`src/rtl/seq_mult_shift_add.sv`:
```
// ---------------------------------------------------------------------------
// seq_mult_shift_add
//
// Sequential radix-2 shift-add multiplier with a start/done handshake.
// Each RUN cycle adds the shifted multiplicand to the product accumulator if
// the current multiplier LSB is set. The operation stops as soon as the
// remaining multiplier bits are all zero, so latency depends on the position
// of the multiplier's MSB and not on its value.
//
// Parameters:
//   WIDTH    operand width in bits (>= 2); the product is 2*WIDTH bits wide
//
// Ports:
//   clk      clock; all state updates happen on the rising edge
//   rst      asynchronous active-high reset
//   start    request; only sampled while the FSM is IDLE
//   a_in     multiplicand, captured on an accepted start
//   b_in     multiplier, captured on an accepted start
//   busy     high while the FSM is in RUN
//   done     one-cycle pulse; product is valid
//   product  result register; holds its value until the next accepted start
//
// Optional feature:
//   SEQ_MULT_SIGNED_EN  when defined, a_in/b_in are two's complement. The
//                       magnitudes are multiplied and the result is negated
//                       on the final RUN cycle if the operand signs differ.
// ---------------------------------------------------------------------------
module seq_mult_shift_add #(
    parameter int WIDTH = 16
) (
    input  logic               clk,
    input  logic               rst,
    input  logic               start,
    input  logic [WIDTH-1:0]   a_in,
    input  logic [WIDTH-1:0]   b_in,
    output logic               busy,
    output logic               done,
    output logic [2*WIDTH-1:0] product
);

    localparam int PW    = 2 * WIDTH;
    localparam int CNT_W = $clog2(WIDTH + 1);
    localparam logic [CNT_W-1:0] CNT_MAX = CNT_W'(WIDTH);

    typedef enum logic [1:0] {
        IDLE = 2'd0,
        RUN  = 2'd1,
        DONE = 2'd2
    } state_t;

    state_t           state_q, state_d;
    logic [PW-1:0]    a_q, a_d;
    logic [WIDTH-1:0] b_q, b_d;
    logic [PW-1:0]    product_q, product_d;
    logic [CNT_W-1:0] count_q, count_d;

    // Operand values as they are loaded into the datapath on accept.
    logic [WIDTH-1:0] a_op;
    logic [WIDTH-1:0] b_op;

    logic [PW-1:0]    sum;
    logic [WIDTH-1:0] b_shift;

`ifdef SEQ_MULT_SIGNED_EN
    logic neg_q, neg_d;

    // Two's complement magnitude; the most-negative value maps to
    // 2^(WIDTH-1), which is still representable as an unsigned WIDTH value.
    assign a_op = a_in[WIDTH-1] ? (~a_in + 1'b1) : a_in;
    assign b_op = b_in[WIDTH-1] ? (~b_in + 1'b1) : b_in;
`else
    assign a_op = a_in;
    assign b_op = b_in;
`endif

    always_comb begin
        state_d   = state_q;
        a_d       = a_q;
        b_d       = b_q;
        product_d = product_q;
        count_d   = count_q;
`ifdef SEQ_MULT_SIGNED_EN
        neg_d     = neg_q;
`endif
        // Accumulator never overflows: the sum of shifted partial products
        // of two WIDTH-bit values always fits in 2*WIDTH bits.
        sum     = product_q + (b_q[0] ? a_q : {PW{1'b0}});
        b_shift = b_q >> 1;

        case (state_q)
            IDLE: begin
                if (start) begin
                    a_d       = {{WIDTH{1'b0}}, a_op};
                    b_d       = b_op;
                    product_d = '0;
                    count_d   = '0;
`ifdef SEQ_MULT_SIGNED_EN
                    neg_d     = a_in[WIDTH-1] ^ b_in[WIDTH-1];
`endif
                    // A zero multiplier skips RUN entirely; product stays 0,
                    // so no sign fix-up is needed on that path.
                    state_d   = (b_op != '0) ? RUN : DONE;
                end
            end
            RUN: begin
                product_d = sum;
                a_d       = a_q << 1;
                b_d       = b_shift;
                count_d   = count_q + CNT_W'(1);
                if (b_shift == '0) begin
                    state_d = DONE;
`ifdef SEQ_MULT_SIGNED_EN
                    // Apply the sign on the last accumulate so the product
                    // is already final when DONE is entered.
                    if (neg_q) begin
                        product_d = ~sum + 1'b1;
                    end
`endif
                end
            end
            DONE: begin
                state_d = IDLE;
            end
            default: begin
                state_d = IDLE;
            end
        endcase
    end

    always_ff @(posedge clk or posedge rst) begin
        if (rst) begin
            state_q   <= IDLE;
            a_q       <= '0;
            b_q       <= '0;
            product_q <= '0;
            count_q   <= '0;
`ifdef SEQ_MULT_SIGNED_EN
            neg_q     <= 1'b0;
`endif
        end else begin
            state_q   <= state_d;
            a_q       <= a_d;
            b_q       <= b_d;
            product_q <= product_d;
            count_q   <= count_d;
`ifdef SEQ_MULT_SIGNED_EN
            neg_q     <= neg_d;
`endif
        end
    end

    // count is a debug aid: with early termination a RUN cycle can never
    // start with WIDTH iterations already done.
    always_ff @(posedge clk) begin
        if (!rst && state_q == RUN) begin
            assert (count_q < CNT_MAX)
                else $error("seq_mult_shift_add: count reached WIDTH in RUN");
        end
    end

    assign busy    = (state_q == RUN);
    assign done    = (state_q == DONE);
    assign product = product_q;

endmodule
```
`config.mk`:
```
export PLATFORM = asap7
export DESIGN_NAME = seq_mult_shift_add
export DESIGN_NICKNAME = d
export VERILOG_FILES = /design/src/rtl/seq_mult_shift_add.sv
export SDC_FILE = /design/constraint.sdc
export NUM_CORES = 1
export LEC_CHECK = 0
export ABC_CLOCK_PERIOD_IN_PS = 1970
export BUFFER_PORTS_ARGS = -buffer_cell BUFx2_ASAP7_75t_R
export CORE_MARGIN = 2.5
export CORE_UTILIZATION = 55
export CORNER = TC
export DETAILED_ROUTE_END_ITERATION = 16
export PLACE_DENSITY_LB_ADDON = 0.05
export SLEW_MARGIN = 20
export SYNTH_ARGS = -nofsm -noshare
export SYNTH_HDL_FRONTEND = slang
export SYNTH_SLANG_ARGS = --single-unit
```
`constraint.sdc`:
```
# times in ps, capacitances in fF
create_clock -name clk -period 1970 [get_ports clk]
set_input_delay 394 -clock clk [delete_from_list [all_inputs] [get_ports clk]]
set_output_delay 394 -clock clk [all_outputs]
set_load 1 [all_outputs]
```
== Word level (Yosys, flattened, before mapping) ==
Index checks and enable logic that the tools add are counted.

* Bits in registers: 82
* Output and inout port bits: 34
* Bits of input ports: 35

* Add/subtract/negate cells: 1
* Equal/unequal tests: 4
* Multiplexer cells: 11
* Reduce and logical (&&, ||, !) cells: 6

{| class="wikitable"
|+ Operators by type and width
! operator !! count
|-
| 32-bit one-hot mux with 2 select lines || 2
|-
| 32-bit two-way mux || 3
|-
| 32-bit adder || 1
|-
| 16-bit one-hot mux with 2 select lines || 1
|-
| 16-bit logical NOT || 1
|-
| 16-bit two-way mux || 1
|-
| 16-bit nonzero test || 1
|-
| 2-bit two-way mux || 3
|-
| 2-bit one-hot mux with 2 select lines || 1
|-
| 2-bit AND reduction || 2
|-
| 2-bit by 1-bit == test with 1-bit output (second input constant) || 1
|-
| 2-bit == test (second input constant) || 1
|-
| 2-bit logical NOT || 1
|-
| 2-bit by 1-bit != test with 1-bit output (second input constant) || 1
|-
| 2-bit != test (second input constant) || 1
|-
| 2-bit nonzero test || 1
|}

== Longest topological paths before layout ==
Gate-level depths: netlist of run 1.

* Depth after elaboration: 4
* Mapped depth: 20
* Gate-level depth less buffers: 13

== Worst setup path after synthesis of run 1 ==
OpenSTA, ideal clock, no wires.

* Path kind: register -> register
* From: register b_q[0]
* To: register product_q[30], in the netlist product[30]
* Period minus slack after synthesis: 662.1 ps
* Setup slack: 1,307.9 ps
* Arrival time: 639.3 ps
* Cell stages (with the launch flop): 21
* Path through: DFFASRHQNx1 BUFx6f BUFx12f BUFx3 BUFx2 BUFx2 BUFx2 BUFx2 OR3x1 INVx1 FAx1 AND2x2 OR4x1 AO31x2 AO222x2 AO31x2 AND2x2 OA211x2 XNOR2x1 OA211x2 AOI21x1

* Cells in the longest elaborated chain, start to end: 3

{| class="wikitable"
|+ Ends and longest elaborated chain
! item !! line !! text
|-
| start: declaration || 53 || <nowiki>logic [WIDTH-1:0] b_q, b_d;</nowiki>
|-
| start signal: assignment || 134 || <nowiki>b_q <= '0;</nowiki>
|-
| start signal: assignment || 143 || <nowiki>b_q <= b_d;</nowiki>
|-
| 32-bit two-way mux || 87 || <nowiki>sum = product_q + (b_q[0] ? a_q : {PW{1'b0}});</nowiki>
|-
| 32-bit adder || 87 ||
|-
| 32-bit one-hot mux with 2 select lines || 90 || <nowiki>case (state_q)</nowiki>
|-
| end signal: assignment || 144 || <nowiki>product_q <= product_d;</nowiki>
|-
| end: declaration || 54 || <nowiki>logic [PW-1:0] product_q, product_d;</nowiki>
|}

No other way between the ends.
A chain may end at the register's enable or synchronous reset.

== Final worst setup path of run 1 ==
* From: register state_q[1]
* To: output port busy

* Cells in the longest elaborated chain, start to end: 1

{| class="wikitable"
|+ Ends and longest elaborated chain
! item !! line !! text
|-
| start: declaration || 51 || <nowiki>state_t state_q, state_d;</nowiki>
|-
| start signal: assignment || 141 || <nowiki>state_q <= state_d;</nowiki>
|-
| 2-bit by 1-bit == test with 1-bit output || 161 || <nowiki>assign busy = (state_q == RUN);</nowiki>
|-
| end: declaration || 36 || <nowiki>output logic busy,</nowiki>
|}

No other way between the ends.

==> results of run 1 <==
==> how the worst max path moves through the flow <==
stage / from / endpoint / slack, ps / cells past startpoint
2_1_floorplan: b_q[0]$_DFFE_PP0P_ / product[30]$_DFFE_PP0P_ / 1308 / 20
5_1_grt: state_q[1]$_DFFE_PP0P_ / busy / 1182 / 4
4_1_cts: state_q[1]$_DFFE_PP0P_ / busy / 1210 / 4
3_5_place_dp: start / product[25]$_DFFE_PP0P_ / 1257 / 8
3_3_place_gp: start / product[25]$_DFFE_PP0P_ / 1258 / 8
6_report: state_q[1]$_DFFE_PP0P_ / busy / 1178 / 4
==> critical path, delay by kind of cell, from the launching register on <==
family,cells,cell delay [ps]
buffers and inverters,3,135
DFF,1,103
and+or+nand+nor,1,36
==> registers in the layout, summed over array words and instances (netlist names) <==
name and cells:
a_q 32, product 32, b_q 16, state_q 2
==> cell type report <==
cell class	instances	area [um2]
Timing Repair Buffer	74	5.60
Fill cell	1207	80.0
Inverter	54	2.39
Tie cell	82	3.59
Multi-Input combinational cell	671	74.8
Tap cell	104	3.03
Clock inverter	6	0.816
Clock buffer	10	1.09
Sequential cell	82	31.1
==> synthesized netlist by cell type, drive strengths merged (28+ instances only) <==
library cell,number
DFFASRHQN,82
NAND2,85
AND2,39
OR2,55
OAI21,34
OA211,48
OA21,35
NOR2,29
XNOR2,38
AOI21,40
AO221,28
INV,54
BUF,88
AO21,78
==> where the power goes <==
part	internal, mW	switching [mW]	total, mW
logic	0.126	0.125	0.251
registers	0.0730	0.0449	0.118
clock network	0.0118	0.0205	0.0324
==> stage by stage <==
step           power [mW]  cell area, um2  cells  hold slack, ps
3_3_place_gp        0.368             120   1067            60.0
2_1_floorplan       0.351             119    977            57.6
4_1_cts             0.402             122   1083            56.7
5_1_grt             0.418             122   1083            59.2
3_5_place_dp        0.370             120   1067            60.2
6_report            0.401             122   1083            55.4
==> per-layer routing <==
metal / part of all wire (%) / routed length, um / vias up / global-route usage (%)
M1: - / - / 3226 / -
M2: 39 / 962 / 4842 / 17.9
M3: 49 / 1200 / 456 / 15.2
M4: 11 / 261 / 47 / 2.53
M5: 1.8 / 44 / 2 / 1.21
M6: 0 / 0 / 0 / 0
M7: 0 / 0 / - / 0
==> cells by family (layout without fill, tap and decap cells) <==
kind of cell / Yosys count / after routing / synth area share, %
AOI/OAI and AO/OA: 320 / 320 / 33.1
adders and majority gates: 21 / 21 / 2.46
and+or+nand+nor: 277 / 277 / 22.0
xor gates and xnor gates: 53 / 53 / 7.41
DFF: 82 / 82 / 27.0
other: 1 / 82 / 0.0380
buffers and inverters: 142 / 144 / 7.97
==> flow_metrics.env, run 1 <==
export IMPL_grt_pass1_wl_um=3900
export IMPL_core_um2=202
export IMPL_hpwl_um=1780
export IMPL_path_cells="NAND2x1 -> BUFx6f -> INVx2 -> BUFx2"
export IMPL_synthCells=896
export IMPL_min_delay_start="b_q[15]$_DFFE_PP0P_"
export IMPL_ff2ff_setup_slack_ps=1335
export IMPL_dieWidth_um=19.5
export IMPL_crit_path_end_kind="output port"
export IMPL_final_common_cell="NAND2x1"
export IMPL_clk_pin_slew_worst_paths_ps=31
export IMPL_netlist_area_um2=115
export IMPL_async_reset_ff_share_pct=100
export IMPL_routedWlPerCell_um=2.28
export IMPL_layout_common_cells="NAND2x1 (85), DFFASRHQNx1 (82), TIEHIx1 (82)"
export IMPL_crit_slowest_cell="DFFASRHQNx1"
export IMPL_drc=0
export IMPL_vias_per_cell=7.92
export IMPL_final_setup_viol_count=0
export IMPL_ctsHoldBuffers=0
export IMPL_total_leakage_power_nw=91.4
export IMPL_fin_nets=1010
export IMPL_antenna_left=0
export IMPL_die_area_um2=379
export IMPL_hp_class="reg -> reg"
export IMPL_critical_path_class="reg -> out"
export IMPL_grt_usage_pct=7.62
export IMPL_drt_total_wl_um=2470
export IMPL_finalHoldViolCount=0
export IMPL_synth_area_leaders="DFFASRHQNx1 (27%), NAND2x1 (6.5%), AO21x1 (5.9%)"
export IMPL_period_needed_ps=792
export IMPL_synth_main_ff_cell="DFFASRHQNx1"
export IMPL_r2r_end="product[23]$_DFFE_PP0P_"
export IMPL_fmax_ghz=1.26
export IMPL_yosys_area_top_type="DFFASRHQNx1"
export IMPL_synth_top_area_share_pct=27.0
export IMPL_status="finished clean"
export IMPL_place_port_buffers=68
export IMPL_final_max_slew_viol_count=0
export IMPL_clock_latency_ps=67
export IMPL_drive_above_1_share_pct=36.7
export IMPL_arrival_ps=398
export IMPL_rsz0062_at_grt="false"
export IMPL_die_h_um=19.5
export IMPL_layout_setup_ws_ps=1178
export IMPL_cap_violations=0
export IMPL_worstReg2RegStart="b_q[0]$_DFFE_PP0P_"
export IMPL_cts_sinks=82
export IMPL_start_util_pct=56.8
export IMPL_vdd_drop_max_uv=973
export IMPL_postCtsSetupBuffers=0
export IMPL_h_tree_depth=3
export IMPL_area_delta_synth_final_pct=6.35
export IMPL_vias=8573
export IMPL_synth_warnings=1
export IMPL_clockRootBuffer="BUFx4"
export IMPL_cts_tree="done"
export IMPL_grt_pass1_vias=7589
export IMPL_ys_seq_area_share_pct=27.0
export IMPL_tns_ps=0
export IMPL_avgSynthCellArea_um2=0.128
export IMPL_gp_congestion=0.559
export IMPL_p_per_area_mw_per_mm2=3280
export IMPL_dp_slack_ps=1257
export IMPL_cts_resized=0
export IMPL_hold_path_depth=1
export IMPL_finalCoreUtilization_pct=60.5
export IMPL_drtPass1Iterations=4
export IMPL_synth_distinct_cells=42
export IMPL_whs_endpoint="b_q[14]$_DFFE_PP0P_"
export IMPL_antenna_cells=0
export IMPL_grt_max_degree=97
export IMPL_grt_overflow_total=0
export IMPL_numCtsBuffers=9
export IMPL_tightest_slew_ps=230
export IMPL_boundaryPins=69
export IMPL_startpoint_type="register"
export IMPL_synth_seq_cells=82
export IMPL_crit_required_ps=1576
export IMPL_crit_fanout=78
export IMPL_ff2ff_path_depth=11
export IMPL_clockBufferDepth=2
export IMPL_slowest_delay_ps=103
export IMPL_clock_skew_ps=5.36
export IMPL_drtIter0Drc=201
export IMPL_relSlewSlack_pct=28.2
export IMPL_fin_crit_sh_pct=40.2
export IMPL_rows=52
Power figures use the tool's default switching activity.
==> inputs of run 2 (changes only) <==
ABC_AREA = 1   (was unset)
ABC_CLOCK_PERIOD_IN_PS = 653   (was 1970)
clock period = 653 ps   (was 1970 ps; I/O delays follow)
==> run 2 against run 1 <==
Net effect: die area decreased by 7.7%; synthesized cell count is 7.9% lower; first-iteration DRC count is 32% lower; count of clock-buffer cells in the layout rose by 1; sequential share of layout area rose by 1.8 points; hold slack better by 2.6 ps; critical endpoint unchanged; largest power group unchanged.
==> flow_metrics.env, run 2 <==
export IMPL_status="finished clean"
export IMPL_vias_per_cell=6.86
export IMPL_critical_path_class="reg -> out"
export IMPL_numCtsBuffers=9
export IMPL_final_common_cell="INVx1"
export IMPL_hold_path_depth=1
export IMPL_grt_max_degree=51
export IMPL_clk_pin_slew_worst_paths_ps=28
export IMPL_grt_pass1_vias=7046
export IMPL_slowest_delay_ps=72
export IMPL_tightest_slew_ps=230
export IMPL_boundaryPins=69
export IMPL_place_port_buffers=68
export IMPL_hpwl_um=1740
export IMPL_fin_crit_sh_pct=68.5
export IMPL_synth_seq_cells=82
export IMPL_drt_total_wl_um=2190
export IMPL_drt_m2_wl_um=781
export IMPL_dr_wl_m3_um=1180
export IMPL_area_delta_synth_final_pct=10.6
export IMPL_clock_skew_ps=5.24
export IMPL_relSlewSlack_pct=28.3
export IMPL_arrival_ps=317
export IMPL_async_reset_ff_share_pct=100
export IMPL_total_leakage_power_nw=82.7
export IMPL_crit_slowest_cell="DFFASRHQNx1"
export IMPL_drtPass1Iterations=4
export IMPL_yosys_area_top_type="DFFASRHQNx1"
export IMPL_crit_fanout=50
export IMPL_synth_area_leaders="DFFASRHQNx1 (30%), XOR2x2 (9.2%), OAI21x1 (8.6%)"
export IMPL_synth_distinct_cells=28
export IMPL_h_tree_depth=3
export IMPL_dp_slack_ps=204
export IMPL_layout_common_cells="INVx1 (129), NAND2x1 (90), NOR2x1 (85)"
export IMPL_grt_overflow_total=0
export IMPL_finalHoldViolCount=0
export IMPL_tns_ps=0
export IMPL_seqCellArea_um2=31.1
export IMPL_worstReg2RegStart="b_q[0]$_DFFE_PP0P_"
export IMPL_antenna_left=0
export IMPL_drive_above_1_share_pct=27.8
export IMPL_nFillCells=1103
export IMPL_antenna_cells=0
export IMPL_ff2ff_setup_slack_ps=206
export IMPL_cts_sinks=82
export IMPL_ys_seq_area_share_pct=30.1
export IMPL_timing_hold_ws_ps=58.0
export IMPL_postCtsSetupBuffers=0
export IMPL_die_h_um=18.7
export IMPL_die_area_um2=350
export IMPL_ff2ff_path_depth=11
export IMPL_period_needed_ps=447
export IMPL_r2r_end="product[31]$_DFFE_PP0P_"
export IMPL_cap_violations=0
export IMPL_synth_common_cells="INVx1 (132), NAND2x1 (90), NOR2x1 (85), DFFASRHQNx1 (82), OAI21x1 (76)"
export IMPL_vias=7329
export IMPL_power_mw=1.11
export IMPL_m4_length_um=188
export IMPL_avgSynthCellArea_um2=0.125
export IMPL_hp_class="reg -> reg"
export IMPL_crit_required_ps=522
export IMPL_clockBufferDepth=2
export IMPL_drc=0
export IMPL_fmax_ghz=2.24
export IMPL_grt_pass1_wl_um=3520
export IMPL_gp_congestion=0.566
export IMPL_synth_most_common_cell="INVx1"
export IMPL_whs_endpoint="a_q[31]$_DFFE_PP0P_"
export IMPL_synth_main_ff_cell="DFFASRHQNx1"
export IMPL_core_um2=184
export IMPL_crit_path_end_kind="output port"
export IMPL_final_max_slew_viol_count=0
export IMPL_fin_nets=999
export IMPL_cts_resized=0
export IMPL_grt_usage_pct=7.73
export IMPL_path_cells="NOR2x1 -> BUFx3 -> BUFx2"
export IMPL_drtIter0Drc=136
export IMPL_synthCells=825
export IMPL_p_per_area_mw_per_mm2=9740
export IMPL_rows=50
export IMPL_netlist_area_um2=103
export IMPL_ctsHoldBuffers=0
export IMPL_min_delay_start="a_q[31]$_DFFE_PP0P_"
export IMPL_cts_tree="done"
export IMPL_vdd_drop_max_uv=2910
export IMPL_rsz0062_at_grt="false"
export IMPL_routedWlPerCell_um=2.05
export IMPL_clockRootBuffer="BUFx4"
export IMPL_fin_cells=1068
export IMPL_startpoint_type="register"
export IMPL_final_setup_viol_count=0
export IMPL_layout_setup_ws_ps=206
export IMPL_synth_warnings=1
export IMPL_synth_top_area_share_pct=30.1
export IMPL_start_util_pct=56.0
export IMPL_multi_input_area_um2=63.4
export IMPL_dieWidth_um=18.7
export IMPL_dp_cells=1052
export IMPL_clock_latency_ps=66
-- run 2: worst max-delay path by stage --
| stage | start | endpoint | cells after the start |
|---|---|---|---|
| floorplan | b_q[0]$_DFFE_PP0P_ | product[18]$_DFFE_PP0P_ | 13 |
| global placement | b_q[0]$_DFFE_PP0P_ | product[26]$_DFFE_PP0P_ | 12 |
| detailed placement | b_q[0]$_DFFE_PP0P_ | product[23]$_DFFE_PP0P_ | 11 |
| CTS | b_q[0]$_DFFE_PP0P_ | product[23]$_DFFE_PP0P_ | 11 |
| global route | b_q[0]$_DFFE_PP0P_ | product[31]$_DFFE_PP0P_ | 11 |
| finish | state_q[0]$_DFFE_PP0P_ | busy | 3 |
-- run 2: layout make-up --
class | count | area share (%)
Clock buffer | 11 | 1.05
Clock inverter | 5 | 0.396
Inverter | 136 | 5.30
Multi-Input combinational cell | 577 | 55.5
Sequential cell | 82 | 27.2
Tap cell | 100 | 2.55
Tie cell | 82 | 3.14
Timing Repair Buffer | 75 | 4.87
-- run 2: worst max-delay path: cells and delay by family (launching register included) --
family / cells / cell delay, ps
simple gates: 1 / 28
buf+inv: 2 / 113
flops: 1 / 72
-- run 2: per-stage QoR --
stage | util (%) | area [um2]
2_1_floorplan | - | 107
3_3_place_gp | 61.1 | 113
3_5_place_dp | 61.1 | 113
4_1_cts | 61.9 | 114
5_1_grt | 61.9 | 114
6_report | 61.9 | 114
-- run 2: metal layers --
| metal | share of wire [%] | GRT usage (%) |
|---|---|---|
| M3 | 54 | 17.3 |
| M7 | 0 | 0 |
| M5 | 2.0 | 1.57 |
| M6 | 0 | 0 |
| M2 | 36 | 15.7 |
| M4 | 8.6 | 2.62 |
-- run 2: where the power goes --
part | internal (mW) | switching [mW]
combinational | 0.331 | 0.425
sequential | 0.216 | 0.0466
clock | 0.0368 | 0.0567
total | 0.584 | 0.529
-- run 2: cell families (layout without fill, tap and decap cells) --
logic type | after synthesis | in the layout | synth area share, %
compound gates | 279 | 279 | 29.9
xor+xnor | 59 | 59 | 9.16
fa+ha+maj | 1 | 1 | 0.198
buf+inv | 165 | 227 | 8.48
flops | 82 | 82 | 30.1
other cells | 1 | 82 | 0.0423
simple gates | 238 | 238 | 22.1
==> inputs of run 3 (changes only) <==
ABC_AREA = 0   (was 1)
ABC_CLOCK_PERIOD_IN_PS = 375   (was 653)
clock period = 375 ps   (was 653 ps; I/O delays follow)
==> run 3 against run 2 <==
Net effect: the flow now finishes with violations (negative setup slack); final cell count increased by 19%; count of clock-buffer cells in the layout is 2 lower; core utilization is 8.1 points higher; sequential power is 88% higher; final area up 24%; first-iteration DRC count grew 140%; sequential share of layout area decreased by 5.3 points; critical path type is now reg -> reg; critical endpoint is now product[30]$_DFFE_PP0P_; largest power group unchanged.
==> flow_metrics.env, run 3 (same netlist as run 1, synthesis figures left out) <==
export IMPL_seqCellArea_um2=31.1
export IMPL_crit_fanout=5
export IMPL_tightest_slew_ps=192
export IMPL_final_common_cell="BUFx3"
export IMPL_relSlewSlack_pct=40.0
export IMPL_arrival_ps=515
export IMPL_crit_slowest_cell="DFFASRHQNx1"
export IMPL_rsz0062_at_grt="true"
export IMPL_nFillCells=1173
export IMPL_boundaryPins=69
export IMPL_finalCoreUtilization_pct=70.0
export IMPL_gp_congestion=0.578
export IMPL_antenna_left=0
export IMPL_vias=9422
export IMPL_clk_pin_slew_worst_paths_ps=32
export IMPL_path_cells="OR3x1 -> INVx1 -> FAx1 -> AND2x2 -> OR4x1 -> AO31x2 -> AO222x2 -> AO31x2 -> AND2x4 -> OA211x2 -> XNOR2x1 -> OA211x2 -> AOI21x1"
export IMPL_total_leakage_power_nw=124
export IMPL_hpwl_um=2040
export IMPL_drc=0
export IMPL_p_per_area_mw_per_mm2=17600
export IMPL_fmax_ghz=2.15
export IMPL_clock_skew_ps=6.19
export IMPL_grt_max_degree=41
export IMPL_finalHoldViolCount=0
export IMPL_die_h_um=19.5
export IMPL_layout_common_cells="BUFx3 (161), NAND2x1 (84), DFFASRHQNx1 (82), TIEHIx1 (82), AO21x1 (77)"
export IMPL_cts_sinks=82
export IMPL_crit_path_end_kind="register"
export IMPL_critical_path_class="reg -> reg"
export IMPL_clockRootBuffer="BUFx4"
export IMPL_slowest_delay_ps=71
export IMPL_cts_tree="done"
export IMPL_start_util_pct=56.8
export IMPL_dieWidth_um=19.5
export IMPL_post_dp_cell_area_um2=137
export IMPL_vias_per_cell=7.42
export IMPL_final_setup_viol_count=24
export IMPL_clockBufferDepth=2
export IMPL_drt_total_wl_um=2710
export IMPL_fin_crit_sh_pct=124
export IMPL_timing_hold_ws_ps=33.2
export IMPL_vdd_drop_max_uv=5630
export IMPL_routedWlPerCell_um=2.14
export IMPL_antenna_cells=0
export IMPL_grt_pass1_wl_um=4250
export IMPL_power_mw=2.50
export IMPL_status="finished with violations"
export IMPL_period_needed_ps=464
export IMPL_cap_violations=0
export IMPL_drtIter0Drc=326
export IMPL_crit_required_ps=425
export IMPL_fin_nets=1197
export IMPL_dp_cells=1241
export IMPL_clock_latency_ps=69
export IMPL_drtPass1Iterations=4
export IMPL_grt_usage_pct=8.40
export IMPL_grt_pass1_vias=8442
export IMPL_rows=52
export IMPL_startpoint_type="register"
export IMPL_multi_input_area_um2=75.1
export IMPL_layout_setup_ws_ps=-89.5
export IMPL_dp_slack_ps=-96.1
export IMPL_fin_cells=1270
export IMPL_numCtsBuffers=9
export IMPL_drive_above_1_share_pct=47.3
export IMPL_place_port_buffers=68
export IMPL_core_um2=202
export IMPL_area_delta_synth_final_pct=23.2
export IMPL_hp_class="in -> reg"
export IMPL_final_max_slew_viol_count=0
export IMPL_stdcell_area_um2=142
export IMPL_violations="negative setup slack"
export IMPL_grt_overflow_total=0
export IMPL_die_area_um2=379
export IMPL_tns_ps=-1643
export IMPL_h_tree_depth=3
-- run 3: cell types whose count changed in the layout (fill, tap and decap cells not counted), sizes merged, moves of 38 or more --
cell / delta
AO21: +42
OR2: +54
XOR2: -44
OAI21: -42
XNOR2: +38
BUF: +184
NOR2: -79
OA211: +48
INV: -84
-- run 3: area by class of cell --
class                   count  share of cell area (%)
multi-input cells         671                    52.9
flip-flops and latches     82                    21.9
tie cells                  82                    2.53
well taps                 104                    2.14
clock buffers               9                   0.648
inverters                  54                    1.69
repair buffers            261                    17.0
clock inverters             7                    1.15
-- run 3: path summary, 6_finish.rpt --
kind                                          from                       to  slack (ps)  cells past startpoint
worst min-delay path                       a_in[0]       a_q[0]$_DFFE_PP0P_          33                      2
worst max-delay path            b_q[0]$_DFFE_PP0P_  product[30]$_DFFE_PP0P_         -89                     13
worst min register to register  b_q[3]$_DFFE_PP0P_       b_q[2]$_DFFE_PP0P_          58                      1
min in group asynchronous                      rst      a_q[27]$_DFFE_PP0P_          38                      2
worst max register to register  b_q[0]$_DFFE_PP0P_  product[30]$_DFFE_PP0P_         -89                     13
max in group asynchronous                      rst  product[11]$_DFFE_PP0P_         222                      3
-- run 3: metal layers --
metal / share of wire [%] / GRT usage, % / wire length [um] / vias to the layer above
M7: 0 / 0 / 0 / -
M1: - / - / - / 3599
M4: 11 / 2.20 / 292 / 62
M5: 2.7 / 2.12 / 74 / 2
M6: 0 / 0 / 0 / 0
M3: 48 / 17.0 / 1320 / 500
M2: 38 / 19.4 / 1030 / 5259
-- run 3: timing repair --
| item | 4_1_cts | 5_1_grt |
|---|---|---|
| setup buffers | 4 | 5 |
| endpoints found under the setup margin | 24 | 25 |
| gates resized for setup | 16 | 7 |
| hold buffers | 0 | 0 |
| hold endpoints to repair | 0 | 0 |
| gates cloned | 2 | 2 |
| pin swaps | 14 | 7 |
-- run 3: power breakdown --
part	switching (mW)	internal (mW)	total, mW
registers	0.109	0.383	0.492
logic	0.878	0.958	1.84
clock network	0.115	0.0578	0.173
-- run 3: worst max-delay path: cells and delay by family (launching register included) --
| kind | cells | cell delay [ps] |
|---|---|---|
| AOI/OAI and AO/OA | 6 | 173 |
| and+or+nand+nor | 4 | 126 |
| DFF | 1 | 71 |
| adders and majority gates | 1 | 37 |
| xor gates and xnor gates | 1 | 23 |
| buffers and inverters | 1 | 14 |
